===== src/rtl/store_queue_pkg.sv =====
// store_queue_pkg: entry types, funct3 size codes and lane/byte-enable helpers for store_queue.
// Entry field widths fix the 32-bit word / 4-bit ROB tag datapath.
package store_queue_pkg;
  localparam int SQ_WORD_SIZE = 32;
  localparam int SQ_ROB_W = 4;
  localparam int SQ_BE_W = SQ_WORD_SIZE / 8;
  localparam logic [2:0] SQ_SZ_B = 3'b000;
  localparam logic [2:0] SQ_SZ_H = 3'b001;
  localparam logic [2:0] SQ_SZ_W = 3'b010;
  typedef enum logic [1:0] {
    SQ_FREE      = 2'd0,
    SQ_PENDING   = 2'd1,
    SQ_COMMITTED = 2'd2
  } sq_state_e;
  typedef struct packed {
    sq_state_e               state;
    logic [SQ_WORD_SIZE-1:0] addr;
    logic [SQ_WORD_SIZE-1:0] data;
    logic [SQ_BE_W-1:0]      be;
    logic [SQ_ROB_W-1:0]     rob_id;
  } sq_entry_t;
  function automatic logic [SQ_BE_W-1:0] sq_be(input logic [1:0] size, input logic [1:0] off);
    logic [SQ_BE_W-1:0] m;
    m = (size == SQ_SZ_B[1:0]) ? 4'b0001 : (size == SQ_SZ_H[1:0]) ? 4'b0011 : 4'b1111;
    return m << off;
  endfunction
  function automatic logic [SQ_WORD_SIZE-1:0] sq_lane(input logic [SQ_WORD_SIZE-1:0] data, input logic [1:0] off);
    return data << {off, 3'b000};
  endfunction
endpackage


===== src/rtl/sq_fwd_unit.sv =====
// sq_fwd_unit: per-byte youngest-match select of queued store bytes for a probing load.
// Walks entries oldest to youngest from head so later matches override earlier ones.
module sq_fwd_unit
  import store_queue_pkg::*;
#(
  parameter int DEPTH = 4
) (
  input  sq_entry_t                 i_q [DEPTH],
  input  logic [$clog2(DEPTH)-1:0]  i_head,
  input  logic [SQ_WORD_SIZE-1:0]   i_addr,
  input  logic [SQ_BE_W-1:0]        i_be,
  output logic [SQ_BE_W-1:0]        o_found,
  output logic [SQ_WORD_SIZE-1:0]   o_data
);
  localparam int PW = $clog2(DEPTH);
  logic w_unused;
  always_comb begin
    o_found = '0;
    o_data = '0;
    w_unused = 1'b0;
    for (int k = 0; k < DEPTH; k++) begin
      w_unused = w_unused ^ (^i_q[k].rob_id);
      for (int b = 0; b < SQ_BE_W; b++)
        if (i_q[i_head + PW'(k)].state != SQ_FREE && i_q[i_head + PW'(k)].addr == i_addr &&
            i_q[i_head + PW'(k)].be[b] && i_be[b]) begin
          o_found[b] = 1'b1;
          o_data[8*b +: 8] = i_q[i_head + PW'(k)].data[8*b +: 8];
        end
    end
  end
endmodule


===== src/rtl/store_queue.sv =====
// store_queue: speculative store queue, in-order drain of committed stores to the data cache.
// Define STORE_QUEUE_FWD_EN for byte forwarding; otherwise any overlap stalls the load.
module store_queue
  import store_queue_pkg::*;
#(
  parameter int WORD_SIZE = 32,
  parameter int DEPTH = 4,
  parameter int ROB_ENTRY_WIDTH = 4
) (
  input  logic                         clk,
  input  logic                         rst,
  input  logic                         alloc_valid,
  output logic                         alloc_ready,
  input  logic [WORD_SIZE-1:0]         alloc_addr,
  input  logic [WORD_SIZE-1:0]         alloc_data,
  input  logic [2:0]                   alloc_size,
  input  logic [ROB_ENTRY_WIDTH-1:0]   alloc_rob_id,
  input  logic                         commit_valid,
  input  logic [ROB_ENTRY_WIDTH-1:0]   commit_rob_id,
  input  logic                         flush,
  output logic                         drain_valid,
  input  logic                         drain_ready,
  output logic [WORD_SIZE-1:0]         drain_addr,
  output logic [WORD_SIZE-1:0]         drain_data,
  output logic [WORD_SIZE/8-1:0]       drain_be,
  input  logic                         ld_valid,
  input  logic [WORD_SIZE-1:0]         ld_addr,
  input  logic [2:0]                   ld_size,
  output logic                         ld_fwd_hit,
  output logic [WORD_SIZE-1:0]         ld_fwd_data,
  output logic                         ld_stall,
  output logic [$clog2(DEPTH+1)-1:0]   count,
  output logic                         empty
);
  localparam int PW = $clog2(DEPTH);
  localparam int CW = $clog2(DEPTH+1);
  localparam int BW = WORD_SIZE / 8;
  localparam logic [0:0] D_IDLE = 1'b0;
  localparam logic [0:0] D_BUSY = 1'b1;
  sq_entry_t r_q [DEPTH];
  logic [PW:0] r_head, r_tail;
  logic [CW-1:0] r_count;
  logic [0:0] r_dstate;
  logic [WORD_SIZE-1:0] r_daddr, r_ddata;
  logic [BW-1:0] r_dbe;
  logic [PW-1:0] w_hidx, w_tidx;
  logic [DEPTH-1:0] w_cm;
  logic [CW-1:0] w_ncomm;
  logic w_full, w_push, w_pop, w_unused;
  logic [WORD_SIZE-1:0] w_ldaddr;
  logic [BW-1:0] w_ldbe, w_found;
  assign w_hidx = r_head[PW-1:0];
  assign w_tidx = r_tail[PW-1:0];
  assign w_full = (w_hidx == w_tidx) && (r_head[PW] != r_tail[PW]);
  assign alloc_ready = !w_full;
  assign w_push = alloc_valid && !w_full && !flush;
  assign w_pop = (r_dstate == D_BUSY) && drain_ready;
  assign count = r_count;
  assign empty = (r_count == '0);
  assign drain_valid = (r_dstate == D_BUSY);
  assign drain_addr = r_daddr;
  assign drain_data = r_ddata;
  assign drain_be = r_dbe;
  assign w_unused = ^{alloc_size[2], ld_size[2]};
  // w_ncomm counts entries that are committed once this cycle's commit lands
  always_comb begin
    w_cm = '0;
    w_ncomm = '0;
    for (int i = 0; i < DEPTH; i++) begin
      w_cm[i] = commit_valid && r_q[i].state == SQ_PENDING && r_q[i].rob_id == commit_rob_id;
      w_ncomm = w_ncomm + CW'(w_cm[i] || r_q[i].state == SQ_COMMITTED);
    end
  end
  always_ff @(posedge clk or posedge rst)
    if (rst)
      for (int i = 0; i < DEPTH; i++) r_q[i] <= '0;
    else
      for (int i = 0; i < DEPTH; i++)
        if (w_pop && PW'(i) == w_hidx) r_q[i].state <= SQ_FREE;
        else if (w_cm[i]) r_q[i].state <= SQ_COMMITTED;
        else if (flush && r_q[i].state == SQ_PENDING) r_q[i].state <= SQ_FREE;
        else if (w_push && PW'(i) == w_tidx)
          r_q[i] <= '{SQ_PENDING, {alloc_addr[WORD_SIZE-1:2], 2'b00}, sq_lane(alloc_data, alloc_addr[1:0]),
                      sq_be(alloc_size[1:0], alloc_addr[1:0]), alloc_rob_id};
  // committed entries are contiguous from head, so flush rewinds tail to their end
  always_ff @(posedge clk or posedge rst)
    if (rst) begin
      r_head <= '0;
      r_tail <= '0;
      r_count <= '0;
    end else begin
      r_head <= r_head + (PW+1)'(w_pop);
      r_tail <= flush ? r_head + (PW+1)'(w_ncomm) : r_tail + (PW+1)'(w_push);
      r_count <= (flush ? w_ncomm : r_count + CW'(w_push)) - CW'(w_pop);
    end
  always_ff @(posedge clk or posedge rst)
    if (rst) begin
      r_dstate <= D_IDLE;
      r_daddr <= '0;
      r_ddata <= '0;
      r_dbe <= '0;
    end else if (r_dstate == D_IDLE) begin
      if (r_q[w_hidx].state == SQ_COMMITTED) begin
        r_dstate <= D_BUSY;
        r_daddr <= r_q[w_hidx].addr;
        r_ddata <= r_q[w_hidx].data;
        r_dbe <= r_q[w_hidx].be;
      end
    end else if (drain_ready) r_dstate <= D_IDLE;
  assign w_ldaddr = {ld_addr[WORD_SIZE-1:2], 2'b00};
  assign w_ldbe = ld_valid ? sq_be(ld_size[1:0], ld_addr[1:0]) : '0;
`ifdef STORE_QUEUE_FWD_EN
  logic [WORD_SIZE-1:0] w_fwd_data;
  sq_fwd_unit #(.DEPTH(DEPTH)) u_fwd (
    .i_q(r_q),
    .i_head(w_hidx),
    .i_addr(w_ldaddr),
    .i_be(w_ldbe),
    .o_found(w_found),
    .o_data(w_fwd_data)
  );
  assign ld_fwd_hit = ld_valid && (w_found == w_ldbe);
  assign ld_stall = ld_valid && (|w_found) && (w_found != w_ldbe);
  assign ld_fwd_data = w_fwd_data;
`else
  always_comb begin
    w_found = '0;
    for (int i = 0; i < DEPTH; i++)
      if (r_q[i].state != SQ_FREE && r_q[i].addr == w_ldaddr) w_found = w_found | (r_q[i].be & w_ldbe);
  end
  assign ld_fwd_hit = 1'b0;
  assign ld_stall = ld_valid && (|w_found);
  assign ld_fwd_data = '0;
`endif
endmodule


===== config.mk =====
export PLATFORM = ihp-sg13g2
export DESIGN_NAME = store_queue
export DESIGN_NICKNAME = d
export VERILOG_FILES = /design/src/rtl/store_queue_pkg.sv /design/src/rtl/sq_fwd_unit.sv /design/src/rtl/store_queue.sv
export SDC_FILE = /design/constraint.sdc
export NUM_CORES = 1
export LEC_CHECK = 0
export ABC_AREA = 1
export BUFFER_PORTS_ARGS = -buffer_cell sg13g2_buf_2
export CORE_ASPECT_RATIO = 0.6
export CORE_MARGIN = 24
export CORE_UTILIZATION = 53
export DETAILED_ROUTE_END_ITERATION = 16
export GPL_TIMING_DRIVEN = 0
export PLACE_DENSITY = 0.77
export SLEW_MARGIN = 15
export SYNTH_ARGS = -nofsm -noshare
export SYNTH_HDL_FRONTEND = slang
export SYNTH_HIERARCHICAL = 1
export SYNTH_SLANG_ARGS = --single-unit

===== constraint.sdc =====
create_clock -name clk -period 5.8 [get_ports clk]
set_input_delay 0 -clock clk [delete_from_list [all_inputs] [get_ports clk]]
set_output_delay 0 -clock clk [all_outputs]
set_load 0.005 [all_outputs]

==> qor.csv, run 1 <==
metric,value,unit
net switching power,3140,uW
Remaining DRCs,0,
I/O pin total,225,
DRT antenna net count,0,
Non-Filler Instances,2521,
post-CTS setup buffer count,0,
global route total overflow,0,
fraction of layout cells with a size suffix above 1,14.2,%
fin crit period,2.76,ns
top cell type's share of synthesized area,52.3,%
Slew headroom,80.5,%
Final Net Count,2637,
setup_tns,0,ns
crit path max fanout,8,
Syn Std Cell Area,34100,um^2
initial core utilization,54.1,%
Area Growth Syn to Fin,17.8,%
placeable core region,63100,um^2
Total Wirelength,97.7,mm
placed insts,2427,
most frequent cells in the layout,"dfrbpq_1 (364), buf_1 (285), inv_1 (231)",
f_max,362,MHz
total CTS buffers,55,
sequential fraction of the synthesis area,52.3,%
part of the power in registers,51.9,%
global-route wire length before repair,141,mm
RD Place Congestion,0.748,
Synth Flop Type,dfrbpq_1,
HP Class,primary input to flip-flop,
max-slew violation count,0,
Avg WL per Cell,38.8,um
Critical Path RT,5.94,ns
Worst-Skew Late Latency,0.28,ns
Seq cells post-synth,364,
n_diodes,0,
Clock Sinks,364,
initial antenna violation count,0,
synth top area cells,"dfrbpq_1 (52%), o21ai_1 (6.1%), a22oi_1 (5.6%)",
"Worst Setup Slack, final",3.04,ns
"commonest non-fill, non-tap cell in the layout",dfrbpq_1,
Clock transition at path regs,0.03,ns
pins over their fanout limit,0,
First-pass DRT Iterations,5,
largest net degree at the start of global routing,9,
PwrDens,265,nW/um^2
Synth Warn #,3,
Max VDD drop,6830,uV
die width,376,um
Well Taps,0,
internal power,7520,uW
CP Launch Type,flip-flop,
Post-Route Skew,0.0101,ns
initial drt markers,1755,
Root Driver,buf_16,
Netlist cell types,34,
HPWL Detailed,79.0,mm
Sw Ratio,29.4,%
# fillers,3068,
vias in the first global route,17900,
Logic pwr share,27.6,%
clock share of power,20.6,%
die area,91800,um^2
leakage,1.73,uW
final hold vios,0,
Setup crit end kind,flip-flop,
RSZ-0062 raised after global routing,no,
Synth Area per Inst,16.5,um^2
Final Cycle Share,47.6,%
Port-buffer cells,149,
Worst-Margin Slew,0.489,ns
post-synth top area cell,dfrbpq_1,
depth of the CTS H-tree,3,
vias after detailed routing,17600,
vias per inst,6.99,
CTS tree,done,
CP arrival,2.90,ns
pre-CTS setup slack,3.16,ns
cell row count,51,
Mapped Cells,2069,
final setup fails,0,
WS Path Type,flip-flop to flip-flop,
Clock Path Buffers,3,
die height,245,um
GR Util All Layers,13.5,%
Max Cap Viol,0,
outcome,"finished, final reports clean",
==> area by class of cell <==
type                            count  area, um^2  share of cell area, %
Multi-Input combinational cell   1248       12700                   31.7
Sequential cell                   364       17800                   44.4
Tie cell                           35         254                  0.632
Timing Repair Buffer              360        3210                   7.99
Inverter                          247        1380                   3.43
Clock buffer                       57        2590                   6.44
Buffer                            209        2160                   5.38
Clock inverter                      1        10.9                 0.0271
==> worst max-delay path: stages (launching register included) <==
cell	delay [ns]
dfrbpq_1	0.17
buf_4	0.09
buf_1	0.26
xnor2_1	0.18
nand3_1	0.13
nand3_1	0.06
buf_2	0.11
nor2_1	0.07
nand3_1	0.06
buf_2	0.13
buf_1	0.29
buf_4	0.21
buf_1	0.26
buf_2	0.20
buf_1	0.28
a21oi_1	0.14
==> layer usage <==
layer | track usage [%] | vias up | wire (um)
Metal1 | - | 8135 | -
Metal2 | 28.6 | 8219 | 41300
Metal3 | 23.7 | 1071 | 46200
Metal4 | 0.940 | 203 | 6780
Metal5 | 1.34 | - | 3520
==> flip-flops by register name (all words and copies together), names as in the netlist <==
name and flops:
r_tail 3, drain_be 4, drain_valid 1, drain_addr 30
r_q 288, r_head 3, drain_data 32, count 3
==> per-stage QoR <==
stage	instance area, um^2	util [%]	hold WS (ns)	power (uW)
floorplan	34400	-	0.0606	7070
finish	40200	63.6	0.0455	10700
CTS	40200	63.6	0.00436	10500
detailed placement	37000	58.6	0.153	8320
global route	40200	63.6	0.00581	11000
global placement	35700	56.6	0.148	8080
==> power by group through the flow <==
stage | Sequential [uW] | Clock [uW] | Combinational (uW)
global route | 5580 | 2270 | 3160
floorplan | 5300 | 0 | 1760
finish | 5530 | 2190 | 2940
CTS | 5490 | 2180 | 2860
detailed placement | 5510 | 0 | 2810
global placement | 5530 | 0 | 2550
==> Yosys cell counts, drive strengths merged (29+ instances only) <==
cell	instances
nand2	218
inv	247
a21oi	204
mux2	99
a22oi	176
dfrbpq	364
o21ai	229
buf	209
nand3	29
xnor2	33
nor2	98
a21o	68
==> cells by family (layout without fill, tap and decap cells) <==
group           count (synthesis)  after routing  synth area share [%]
other cells                     1             35                0.0213
mux                            99             99                  5.27
simple gates                  414            414                  9.92
xor+xnor                       52             52                  2.21
buf+inv                       456            874                  10.4
compound gates                683            683                  19.9
flops                         364            364                  52.3
==> worst paths after layout <==
kind | from | to | slack (ns) | cells past startpoint
hold / removal | commit_valid | r_q[147]$_DFFE_PP0P_ | 0.05 | 5
max in group asynchronous | rst | r_q[226]$_DFFE_PP0P_ | 4.69 | 6
min in group asynchronous | rst | r_q[251]$_DFFE_PP0P_ | 0.29 | 4
setup reg to reg | r_head[0]$_DFF_PP0_ | r_q[229]$_DFFE_PP0P_ | 3.04 | 15
setup / recovery | r_head[0]$_DFF_PP0_ | r_q[229]$_DFFE_PP0P_ | 3.04 | 15
hold reg to reg | r_q[23]$_DFFE_PP0P_ | r_q[23]$_DFFE_PP0P_ | 0.29 | 2
==> what timing repair did <==
| item | CTS | global route |
|---|---|---|
| resized for setup | 0 | 0 |
| hold buffers | 36 | 0 |
| endpoints found under the hold margin | 144 | 0 |
No activity file was read; power rests on OpenSTA's default activity.
==> run 2, diff against run 1 <==
--- a/config.mk
+++ b/config.mk
@@ -9,7 +9,7 @@
 export BUFFER_PORTS_ARGS = -buffer_cell sg13g2_buf_2
 export CORE_ASPECT_RATIO = 0.6
 export CORE_MARGIN = 24
-export CORE_UTILIZATION = 53
+export CORE_UTILIZATION = 55
 export DETAILED_ROUTE_END_ITERATION = 16
 export GPL_TIMING_DRIVEN = 0
 export PLACE_DENSITY = 0.77
==> constraint.sdc (replaced) <==
create_clock -name clk -period 2.6 [get_ports clk]
set_input_delay 0 -clock clk [delete_from_list [all_inputs] [get_ports clk]]
set_output_delay 0 -clock clk [all_outputs]
set_load 0.005 [all_outputs]
==> qor.csv, run 2 (synthesis gave the netlist of run 1 again) <==
metric,value,unit
Max Cap Viol,0,
Clock Path Buffers,3,
hold path startpoint,commit_valid,
initial drt markers,1539,
RD Place Congestion,0.764,
CP arrival,2.60,ns
leakage,1.57,uW
die width,370,um
WS Path Type,flip-flop to flip-flop,
Top reg by flops,r_q,
max-slew violation count,0,
n_diodes,0,
cell row count,50,
Placed Area,37000,um^2
"Worst Setup Slack, final",0.155,ns
Clock Sinks,364,
max FFs per register,288,
Critical Path RT,2.76,ns
Well Taps,0,
pre-CTS setup slack,-0.0430,ns
die area,89000,um^2
final hold vios,0,
Clock transition at path regs,0.03,ns
WHS,0.0486,ns
Setup crit end kind,flip-flop,
crit path max fanout,8,
final setup fails,0,
worst reg2reg path depth,15,
Max VDD drop,17600,uV
worst hold path endpoint,r_q[73]$_DFFE_PP0P_,
PwrDens,592,nW/um^2
Non-Filler Instances,2520,
Worst-Skew Late Latency,0.28,ns
CP Launch Type,flip-flop,
most frequent cells in the layout,"dfrbpq_1 (364), buf_1 (279), inv_1 (231)",
global route total overflow,0,
f_max,409,MHz
fin crit period,2.44,ns
post-CTS setup buffer count,0,
vias after detailed routing,17700,
initial antenna violation count,0,
HPWL Detailed,79.0,mm
Worst-Margin Slew,0.435,ns
pins over their fanout limit,0,
die height,241,um
wire length on Metal3,46.1,mm
Port-buffer cells,149,
global-route wire length before repair,141,mm
DRT antenna net count,0,
r2r setup slk,0.16,ns
initial core utilization,56.2,%
HP Class,primary input to flip-flop,
Final Cycle Share,94.0,%
First-pass DRT Iterations,5,
fraction of layout cells with a size suffix above 1,14.4,%
Crit Reg-Reg Startpoint,r_head[0]$_DFF_PP0_,
CTS tree,done,
worst hold stages,4,
vias in the first global route,17800,
Root Driver,buf_16,
placeable core region,60700,um^2
post-route design area,40200,um^2
I/O pin total,225,
Crit Reg-Reg Endpoint,r_q[168]$_DFFE_PP0P_,
placed insts,2426,
largest net degree at the start of global routing,9,
depth of the CTS H-tree,3,
Total Wirelength,97.8,mm
Area Growth Syn to Fin,17.8,%
Final Core Density,66.2,%
# fillers,2855,
Post-Route Skew,0.0153,ns
highest routed layer,Metal5,
Remaining DRCs,0,
total CTS buffers,55,
routed wl Metal4,6.77,mm
outcome,"finished, final reports clean",
Slew headroom,82.6,%
RSZ-0062 raised after global routing,no,
Avg WL per Cell,38.8,um
vias per inst,7.04,
"commonest non-fill, non-tap cell in the layout",dfrbpq_1,
GR Util All Layers,13.9,%
Final Net Count,2636,
Routed Metal2 length,41.2,mm
==> run 2: routing by layer <==
metal | global-route usage (%) | vias to the layer above
Metal1 | - | 8132
Metal2 | 29.4 | 8335
Metal3 | 24.2 | 1078
Metal4 | 0.831 | 189
Metal5 | 1.53 | -
==> run 2: worst max-delay path by stage <==
stage,startpoint,cells after the start,endpoint,slack (ns)
final,r_head[0]$_DFF_PP0_,15,r_q[168]$_DFFE_PP0P_,0.16
after global routing,r_head[0]$_DFF_PP0_,16,r_q[51]$_DFFE_PP0P_,0.05
after floorplan,rst,1,count[0]$_DFF_PP0_,0.82
after CTS,r_head[0]$_DFF_PP0_,15,r_q[170]$_DFFE_PP0P_,0.06
after global placement,rst,2,drain_valid$_DFF_PP0_,-0.07
after detailed placement,r_head[0]$_DFF_PP0_,15,drain_addr[19]$_DFFE_PP0P_,-0.04
==> run 2: final cells by class <==
cell class	instances	area, um^2	area share (%)
Multi-Input combinational cell	1248	12700	31.7
Inverter	247	1380	3.44
Tie cell	35	254	0.632
Sequential cell	364	17800	44.4
Timing Repair Buffer	359	3210	7.99
Clock inverter	1	10.9	0.0271
Buffer	209	2160	5.38
Clock buffer	57	2590	6.44
==> run 2: repair_timing <==
item | in CTS | in global routing
hold buffers | 36 | 0
hold endpoints to repair | 144 | 0
setup endpoints to repair | 34 | 64
gates resized for setup | 3 | 2
==> run 2: metrics by stage <==
step           total power [uW]  setup TNS, ns
6_report                  23800              0
5_1_grt                   24500              0
4_1_cts                   23500              0
3_5_place_dp              18600         -0.157
3_3_place_gp              18000          -3.81
2_1_floorplan             15700              0
==> run 2: critical path, stage by stage, from the launching register on <==
cell and delay, ns:
dfrbpq_1 0.17, buf_4 0.08, buf_2 0.18, inv_2 0.06
buf_1 0.23, nor2_1 0.09, buf_2 0.15, nand2_1 0.08
inv_1 0.07, nor2_1 0.06, nand2_1 0.09, buf_4 0.13
buf_1 0.22, buf_4 0.19, buf_1 0.28, mux2_1 0.23
==> run 2: where the power goes <==
part | internal (uW) | switching [uW]
Combinational | 2600 | 3960
Sequential | 11000 | 1350
Clock | 3190 | 1700
Total | 16800 | 7010
==> run 3, diff against run 2 <==
--- a/config.mk
+++ b/config.mk
@@ -7,7 +7,6 @@
 export LEC_CHECK = 0
 export ABC_AREA = 1
 export BUFFER_PORTS_ARGS = -buffer_cell sg13g2_buf_2
-export CORE_ASPECT_RATIO = 0.6
 export CORE_MARGIN = 24
 export CORE_UTILIZATION = 55
 export DETAILED_ROUTE_END_ITERATION = 16
==> qor.csv, run 3 (synthesis gave the netlist of run 1 again) <==
metric,value,unit
outcome,"finished, final reports clean",
CP arrival,2.63,ns
crit path max fanout,8,
Setup crit end kind,flip-flop,
Avg WL per Cell,37.1,um
Max stage delay on crit path,0.24,ns
max-slew violation count,0,
initial antenna violation count,0,
fin crit period,2.42,ns
post-CTS setup buffer count,0,
cell row count,65,
global-route wire length before repair,137,mm
PwrDens,581,nW/um^2
Max VDD drop,16500,uV
most frequent cells in the layout,"dfrbpq_1 (364), buf_1 (280), inv_1 (231)",
placeable core region,61100,um^2
largest net degree at the start of global routing,9,
max FFs per register,288,
post-route design area,40000,um^2
Placed Area,37000,um^2
total CTS buffers,55,
CP Launch Type,flip-flop,
initial drt markers,1573,
depth of the CTS H-tree,3,
Worst-Margin Slew,0.481,ns
Port-buffer cells,149,
Non-Filler Instances,2525,
part of the power in registers,52.6,%
I/O pin total,225,
setup_tns,0,ns
leakage,1.60,uW
Critical Path RT,2.81,ns
n_diodes,0,
f_max,414,MHz
Total Wirelength,93.8,mm
Clock Sinks,364,
CTS tree,done,
vias after detailed routing,17800,
Final Core Density,65.6,%
Worst-Skew Late Latency,0.33,ns
Logic pwr share,27.7,%
CP max stage cell,buf_2,
Post-Route Skew,0.0112,ns
die area,88200,um^2
Root Driver,buf_8,
Remaining DRCs,0,
RSZ-0062 raised after global routing,no,
HPWL Detailed,74.6,mm
global route total overflow,0,
final setup fails,0,
fraction of layout cells with a size suffix above 1,14.4,%
Top reg by flops,r_q,
initial core utilization,55.8,%
First-pass DRT Iterations,6,
Area Growth Syn to Fin,17.4,%
Final Cycle Share,93.0,%
die width,297,um
net switching power,6760,uW
placed insts,2427,
DRT antenna net count,0,
"commonest non-fill, non-tap cell in the layout",dfrbpq_1,
HP Class,primary input to flip-flop,
Clock Path Buffers,3,
Final Net Count,2641,
RD Place Congestion,0.699,
vias per inst,7.05,
WS Path Type,flip-flop to flip-flop,
internal power,16500,uW
Sw Ratio,29.1,%
crit path cell chain,buf_4 -> buf_2 -> inv_2 -> buf_1 -> nor2_1 -> buf_2 -> a22oi_1 -> nand3_1 -> buf_2 -> buf_2 -> buf_2 -> buf_2 -> buf_1 -> a21oi_1 -> a21o_1,
clock share of power,19.7,%
final hold vios,0,
Clock transition at path regs,0.03,ns
Max Cap Viol,0,
"most used cell, CP",buf_2,
GR Util All Layers,13.5,%
# fillers,2948,
Slew headroom,80.8,%
pins over their fanout limit,0,
die height,297,um
vias in the first global route,17300,
Well Taps,0,
[run 3: cell types whose count changed in the layout (fill, tap and decap cells not counted)]
cell,change
buf_16,-9
dlygate4sd3_1,+4
buf_1,+1
buf_8,+9
[run 3: area by class of cell]
type | count | area [um^2] | share of cell area, %
Tie cell | 35 | 254 | 0.634
Inverter | 247 | 1380 | 3.45
Multi-Input combinational cell | 1248 | 12700 | 31.8
Clock inverter | 1 | 10.9 | 0.0272
Sequential cell | 364 | 17800 | 44.5
Clock buffer | 57 | 2390 | 5.97
Timing Repair Buffer | 364 | 3280 | 8.20
Buffer | 209 | 2160 | 5.40
[run 3: path summary, 6_finish.rpt]
check | start | to | slack [ns] | cells after the start
worst max-delay path | r_head[0]$_DFF_PP0_ | drain_addr[20]$_DFFE_PP0P_ | 0.18 | 15
worst min-delay path | alloc_data[3] | r_q[11]$_DFFE_PP0P_ | 0.02 | 4
worst max register to register | r_head[0]$_DFF_PP0_ | drain_addr[20]$_DFFE_PP0P_ | 0.18 | 15
worst min register to register | r_q[38]$_DFFE_PP0P_ | r_q[38]$_DFFE_PP0P_ | 0.29 | 2
max in group asynchronous | rst | r_q[206]$_DFFE_PP0P_ | 1.55 | 7
min in group asynchronous | rst | r_q[38]$_DFFE_PP0P_ | 0.27 | 4
[run 3: layer usage]
layer | vias up | wire (um) | GRT usage, %
Metal1 | 8137 | - | -
Metal2 | 8352 | 43300 | 32.8
Metal3 | 1232 | 40400 | 20.8
Metal4 | 79 | 9500 | 1.65
Metal5 | - | 564 | 0.0620
[run 3: timing repair]
| item | CTS | global route |
|---|---|---|
| endpoints found under the hold margin | 148 | 1 |
| hold buffers | 39 | 1 |
| gates resized for setup | 3 | 2 |
| setup endpoints to repair | 43 | 50 |
[run 3: power groups by stage]
stage               clock network [uW]  registers [uW]  logic [uW]
finish                            4590           12200        6440
global route                      4750           12400        7020
CTS                               4560           12200        6310
detailed placement                   0           12200        6190
global placement                     0           12200        5600
floorplan                            0           11800        3930
[run 3: critical path: cells and delay by family (launching register included)]
kind	cells	cell delay [ns]
AOI/OAI and AO/OA	3	0.31
buffers and inverters	10	1.64
DFF	1	0.17
and+or+nand+nor	2	0.16
[run 3: metrics by stage]
step | power (uW) | hold slack [ns] | setup slack (ns)
after detailed placement | 18400 | 0.167 | -0.0176
after global placement | 17800 | 0.149 | 0.0643
final | 23300 | 0.0248 | 0.182
after CTS | 23100 | 0.0000564 | 0.0589
after global routing | 24200 | 0.0135 | 0.0671
after floorplan | 15700 | 0.0606 | 0.816
